**src/rtl/cam_config_seq.sv**
```systemverilog
// rtl/cam_config_seq.sv - camera configuration sequencer: ROM table walker driving an SCCB master
//
// Walks a registered configuration ROM from entry 0. Each entry {sub, dat} is
// decoded as END (all ones), DELAY (sub all ones, dat units of UNIT_CYCLES) or
// WRITE (issued to the SCCB master over a start/ready handshake). Every wait on
// the master is bounded by TIMEOUT_CYCLES; expiry parks the sequencer in ERROR.
//
// Ports:
//   clk            rising-edge clock
//   rst            synchronous active-low reset
//   start          level; a high sample in IDLE/DONE/ERROR launches a run
//   rom_addr       registered ROM address
//   rom_data       ROM entry {sub, dat}, valid one cycle after rom_addr
//   sccb_ready     master idle/ready
//   sccb_start     one-cycle request pulse to the master
//   sccb_sub_addr  sub-address held for the duration of a transfer
//   sccb_data      data held for the duration of a transfer
//   busy/done/error  run status levels
//   write_count    writes completed in the current or last run
module cam_config_seq #(
   parameter int ROM_AW         = 8,
   parameter int SUB_W          = 8,
   parameter int DAT_W          = 8,
   parameter int UNIT_CYCLES    = 25000,
   parameter int TIMEOUT_CYCLES = 65535
) (
   input  logic                   clk,
   input  logic                   rst,
   input  logic                   start,
   output logic [ROM_AW-1:0]      rom_addr,
   input  logic [SUB_W+DAT_W-1:0] rom_data,
   input  logic                   sccb_ready,
   output logic                   sccb_start,
   output logic [SUB_W-1:0]       sccb_sub_addr,
   output logic [DAT_W-1:0]       sccb_data,
   output logic                   busy,
   output logic                   done,
   output logic                   error,
   output logic [ROM_AW:0]        write_count
);

   // Counters only ever hold values up to LAST, so size them for that.
   localparam int CYC_W = (UNIT_CYCLES > 1) ? $clog2(UNIT_CYCLES) : 1;
   localparam int TMO_W = (TIMEOUT_CYCLES > 1) ? $clog2(TIMEOUT_CYCLES) : 1;
   localparam logic [CYC_W-1:0] CYC_LAST = CYC_W'(UNIT_CYCLES - 1);
   localparam logic [TMO_W-1:0] TMO_LAST = TMO_W'(TIMEOUT_CYCLES - 1);

   typedef enum logic [3:0] {
      S_IDLE, S_FETCH, S_DECODE, S_WAIT_RDY, S_ISSUE,
      S_WAIT_ACK, S_WAIT_CPL, S_DELAY, S_DONE, S_ERROR
   } state_t;

   state_t             state_q, state_d;
   logic [ROM_AW-1:0]  ptr_q;
   logic [ROM_AW-1:0]  rom_addr_q;
   logic               sccb_start_q;
   logic [SUB_W-1:0]   sub_q;
   logic [DAT_W-1:0]   dat_q;
   logic               busy_q, done_q, error_q;
   logic [ROM_AW:0]    wcnt_q;
   logic [DAT_W-1:0]   unit_q;
   logic [CYC_W-1:0]   cyc_q;
   logic [TMO_W-1:0]   tmo_q;

   logic [SUB_W-1:0]   rom_sub;
   logic [DAT_W-1:0]   rom_dat;
   logic               is_end, is_delay, launch, waiting, tmo_hit;
   state_t             adv_state;

   assign rom_sub   = rom_data[SUB_W+DAT_W-1:DAT_W];
   assign rom_dat   = rom_data[DAT_W-1:0];
   assign is_end    = &rom_data;
   assign is_delay  = &rom_sub;
   assign launch    = start && (state_q inside {S_IDLE, S_DONE, S_ERROR});
   assign waiting   = state_q inside {S_WAIT_RDY, S_WAIT_ACK, S_WAIT_CPL};
   assign tmo_hit   = (tmo_q == TMO_LAST);
   // The last table slot finishes the run instead of wrapping to entry 0.
   assign adv_state = (&ptr_q) ? S_DONE : S_FETCH;

   always_comb begin
      state_d = state_q;
      case (state_q)
         S_IDLE, S_DONE, S_ERROR: if (start) state_d = S_FETCH;
         S_FETCH:    state_d = S_DECODE;
         S_DECODE: begin
            if (is_end)                 state_d = S_DONE;
            else if (is_delay)          state_d = (rom_dat == '0) ? adv_state : S_DELAY;
            else                        state_d = S_WAIT_RDY;
         end
         S_WAIT_RDY: begin
            if (sccb_ready)             state_d = S_ISSUE;
            else if (tmo_hit)           state_d = S_ERROR;
         end
         S_ISSUE:    state_d = S_WAIT_ACK;
         S_WAIT_ACK: begin
            if (!sccb_ready)            state_d = S_WAIT_CPL;
            else if (tmo_hit)           state_d = S_ERROR;
         end
         S_WAIT_CPL: begin
            if (sccb_ready)             state_d = adv_state;
            else if (tmo_hit)           state_d = S_ERROR;
         end
         // Exit on the final cycle of the last unit: dwell is dat * UNIT_CYCLES.
         S_DELAY: if (cyc_q == '0 && unit_q == DAT_W'(1)) state_d = adv_state;
         default:    state_d = S_IDLE;
      endcase
   end

   always_ff @(posedge clk) begin
      if (!rst) begin
         state_q      <= S_IDLE;
         ptr_q        <= '0;
         rom_addr_q   <= '0;
         sccb_start_q <= 1'b0;
         sub_q        <= '0;
         dat_q        <= '0;
         busy_q       <= 1'b0;
         done_q       <= 1'b0;
         error_q      <= 1'b0;
         wcnt_q       <= '0;
         unit_q       <= '0;
         cyc_q        <= '0;
         tmo_q        <= '0;
      end else begin
         state_q      <= state_d;
         // Status outputs are registered from the next state so they align with it.
         sccb_start_q <= (state_d == S_ISSUE);
         busy_q       <= !(state_d inside {S_IDLE, S_DONE, S_ERROR});
         done_q       <= (state_d == S_DONE);
         error_q      <= (state_d == S_ERROR);
         // Cleared whenever a wait state is entered (including wait-to-wait hops).
         tmo_q        <= (waiting && state_d == state_q) ? tmo_q + 1'b1 : '0;

         if (launch) begin
            ptr_q      <= '0;
            rom_addr_q <= '0;
            wcnt_q     <= '0;
         end else if (state_d == S_FETCH) begin
            ptr_q      <= ptr_q + 1'b1;
            rom_addr_q <= ptr_q + 1'b1;
         end

         if (state_q == S_WAIT_CPL && sccb_ready) wcnt_q <= wcnt_q + 1'b1;

         if (state_q == S_DECODE && state_d == S_WAIT_RDY) begin
            sub_q <= rom_sub;
            dat_q <= rom_dat;
         end

         if (state_q == S_DECODE && state_d == S_DELAY) begin
            unit_q <= rom_dat;
            cyc_q  <= CYC_LAST;
         end else if (state_q == S_DELAY) begin
            if (cyc_q == '0) begin
               cyc_q  <= CYC_LAST;
               unit_q <= unit_q - 1'b1;
            end else begin
               cyc_q  <= cyc_q - 1'b1;
            end
         end
      end
   end

   assign rom_addr      = rom_addr_q;
   assign sccb_start    = sccb_start_q;
   assign sccb_sub_addr = sub_q;
   assign sccb_data     = dat_q;
   assign busy          = busy_q;
   assign done          = done_q;
   assign error         = error_q;
   assign write_count   = wcnt_q;

endmodule

```
**config.mk**
```make
export PLATFORM = ihp-sg13g2
export DESIGN_NAME = cam_config_seq
export DESIGN_NICKNAME = d
export VERILOG_FILES = /design/src/rtl/cam_config_seq.sv
export SDC_FILE = /design/constraint.sdc
export NUM_CORES = 1
export LEC_CHECK = 0
export BUFFER_PORTS_ARGS = -buffer_cell sg13g2_buf_2
export CAP_MARGIN = 5
export CORE_ASPECT_RATIO = 0.5
export CORE_MARGIN = 24
export CORE_UTILIZATION = 59
export DETAILED_ROUTE_END_ITERATION = 10
export GPL_TIMING_DRIVEN = 0
export PLACE_DENSITY_LB_ADDON = 0.2
export SLEW_MARGIN = 10
export SYNTH_ARGS = -nofsm -noshare
export SYNTH_HDL_FRONTEND = slang
export SYNTH_SLANG_ARGS = --single-unit
```
**constraint.sdc**
```tcl
create_clock -name clk -period 2.3 [get_ports clk]
set_clock_uncertainty 0.2 [all_clocks]
set_input_delay 0.115 -clock clk [delete_from_list [all_inputs] [get_ports clk]]
set_output_delay 0.115 -clock clk [all_outputs]
set_load 0.01 [all_outputs]
```
==> results <==
- Based on the critical path, the design can be clocked at up to 463 MHz.
- Of the synthesized area, sequential elements account for 0.487.
- The share of cells above drive strength 1 is 0.146.
- For this design, the sink count on the clock tree is 80.
- The via count of the first global-routing pass is 4131.
- CTS placed an instance of buf_8 at the clock tree root.
- Dividing the detail-routed wire length by the instance count gives 25.5 um.
- The die height is 131 um.
- The clock tree synthesis step divided the H-tree into 4 levels.
- The checks that failed: fanout limit.
- TritonCTS built the clock tree.
- The layout overhead on the synthesized area is 29.3%.
- The starting utilization of the core area is 0.614.
- The post-detailed-route via-to-cell ratio is 6.00.
- The number of distinct library cells after synthesis is 33.
- The pin slew with the least headroom to its limit is 0.387 ns.
- Summed over all layers, the global routing overflow is 0.
- The number of failing hold endpoints at the final stage came to 0.
- Counting flops and latches in the post-synthesis netlist gives 80.
- In the layout the commonest cells are dfrbpq_1, tiehi, buf_2.
- The placeable core area is 13100 um^2.
- The number of nets in the layout is 719.
- The die boundary width is 213 um.
- The routed layout has 4185 vias.
- For this run, the total global-route usage over all layers was measured as 0.0860.
- Pin placement for this block handled 57 I/O pins.
- The maximum net fanout on the critical path is 8.
- The worst setup path is launched from a register.
- The cell area that synthesis handed to floorplanning was 8050 um^2.
- The insertion delay to the later sink of the worst-skew pair is 0.30 ns.
- For this run, the number of Yosys warnings is 1.
- The leakage power figure is 240 nW.
- The count of antenna-violating nets left after detailed routing is 0.
- Yosys attributes the largest share of cell area to dfrbpq_1, a21oi_1, nor2_1.
- In this run the core area contains 21 standard-cell rows.
- The initial antenna violation count came to 0.
- In this run the deepest clock path goes through 2 buffers.
- The total half-perimeter wirelength after legalization and detailed placement is 12400 um.
- The worst setup path is captured at a register.
- The total of buffers placed on input and output ports is 54.
- The max-cap check violation count is 0.
- Counting cells, the worst reg-to-reg path comes to 14.
- The repair_antennas step left the layout with diodes totalling 0.
- The die covers 27800 um^2.
- The max-fanout violation count came to 1.
- The overall routed net length is 17800 um.
- Entering global routing, the biggest net connects 17 pins.
- The run finished, with violations left.
- The max-slew violation total from the final report is 0.
- The worst hold path stage count is 5.
- Routability-driven placement finished with a final weighted congestion of 0.562.
- For the final routed database, the setup TNS stands at 0 ns.
- The worst setup path is of the reg -> reg kind.
- In the finished design, the share of the clock period the worst path needs comes to 0.940.
- The initial detailed-routing violation count is 305.
- The synthesized design spends more area on one cell type than any other, namely dfrbpq_1.
- In this run, CTS created clock tree buffers numbering 17.
- The layout filler cell count is 537.
- The min-delay analysis places its worst path in the category in -> reg.
- Setup repair after global routing left no endpoint under its margin.
- The critical path arrival is 2.12 ns.
- The clock slew at the register clock pins of the worst setup and hold paths is 0.03 ns.
- The worst pin sits at a relative slew slack of 0.846.
- STA puts the critical path data required time at 2.26 ns.
- A synthesized cell averages 16.2 um^2.
- The number of remaining DRC errors is 0.
- The pre-antenna-repair detailed-routing pass consisted of 4 iterations.
- The largest voltage drop on the vdd net is 5.56 mV.
- Tap insertion was completed with 0 tapcells.
- Of the post-synthesis cell area, the dominant cell type holds 0.487.
- On the final layout, the worst hold slack is 0.0418 ns.
- Power spread over the standard cell area amounts to 408 nW/um^2.
- The setup violation total in the final timing report is 0.
- The number of instances in the synthesized netlist is 498.
- The first global-routing pass estimated 27500 um of wire.
- The routed design could run at a clock period as short as 2.16 ns.
==> flip-flops by register name, summed over array words and instances, names as in the netlist, 4 cells and up <==
signal	flops
cyc_q	15
state_q	4
sccb_sub_addr	8
sccb_data	8
write_count	9
rom_addr	8
unit_q	8
tmo_q	16
==> worst paths after layout <==
check | start | end | slack (ns)
max | state_q[3]$_SDFF_PN0_ | rom_addr[4]$_SDFFE_PP0P_ | 0.14
min | start | busy$_SDFF_PN0_ | 0.04
max reg2reg | state_q[3]$_SDFF_PN0_ | rom_addr[4]$_SDFFE_PP0P_ | 0.14
min reg2reg | sccb_data[3]$_SDFFE_PN0P_ | sccb_data[3]$_SDFFE_PN0P_ | 0.11
==> what timing repair did <==
action / in CTS / in global routing
setup buffers: 2 / 8
resized for setup: 1 / 5
endpoints found under the hold margin: 31 / 0
pin swaps: 1 / 3
endpoints found under the setup margin: 14 / 24
hold buffers: 18 / 0
==> stage by stage <==
step / setup WS, ns / total power (W) / area [um^2] / instances / utilization
floorplan: 0.527 / 0.00250 / 8630 / 577 / -
global placement: 0.259 / 0.00267 / 9120 / 631 / 0.695
detailed placement: -0.151 / 0.00270 / 9270 / 652 / 0.707
CTS: 0.0168 / 0.00423 / 10300 / 689 / 0.788
global route: 0.0224 / 0.00440 / 10400 / 697 / 0.794
finish: 0.138 / 0.00425 / 10400 / 697 / 0.794
==> logic make-up (layout without fill, tap and decap cells) <==
logic type | count (synthesis) | in the layout | synth area share
other | 1 | 80 | 0.000901
and+or+nand+nor | 237 | 237 | 0.277
muxes | 5 | 5 | 0.0113
buffers and inverters | 42 | 162 | 0.0478
DFF | 80 | 80 | 0.487
xor gates and xnor gates | 32 | 32 | 0.0577
AOI/OAI and AO/OA | 101 | 101 | 0.119
==> layout make-up <==
cell class / instances / area (um^2) / area share
plain buffers: 32 / 330 / 0.0317
repair buffers: 103 / 1030 / 0.0988
inverters: 10 / 54.4 / 0.00523
clock buffers: 17 / 749 / 0.0720
multi-input cells: 375 / 3750 / 0.360
flip-flops and latches: 80 / 3920 / 0.376
tie cells: 80 / 581 / 0.0558
==> worst max-delay path: stages (launching register included) <==
cell	delay, ns
dfrbpq_1	0.18
buf_4	0.10
buf_2	0.12
or2_1	0.09
buf_2	0.09
or2_1	0.10
buf_8	0.08
buf_2	0.14
nor2_2	0.10
nor4_2	0.20
buf_2	0.13
buf_2	0.09
nand4_1	0.16
or3_1	0.17
a21oi_1	0.07
==> Yosys cell counts, drive strengths merged <==
master and n:
inv 10, buf 32, nor3 11, a21o 1, nand4 23, or3 7
mux2 5, xnor2 19, nor4 10, nand3b 10, and3 5, nand2b 10
or4 6, o21ai 40, a22oi 9, nor2b 14, xor2 13, a221oi 4
dfrbpq 80, tiehi 1, nand2 36, and2 17, nand3 20, and4 3
or2 8, a21oi 47, nor2 57
==> where the power goes <==
part	switching (W)	internal (W)	total, W
logic	0.000390	0.000308	0.000698
clock network	0.000441	0.00104	0.00148
registers	0.0000457	0.00202	0.00207
==> per-layer routing <==
layer / part of all wire / wire (um) / global-route usage
Metal2: 0.51 / 9030 / 0.216
Metal3: 0.44 / 7850 / 0.135
Metal4: 0.049 / 875 / 0.00142
Metal5: 0.00084 / 15 / 0
(Power assumes the default switching activity.)
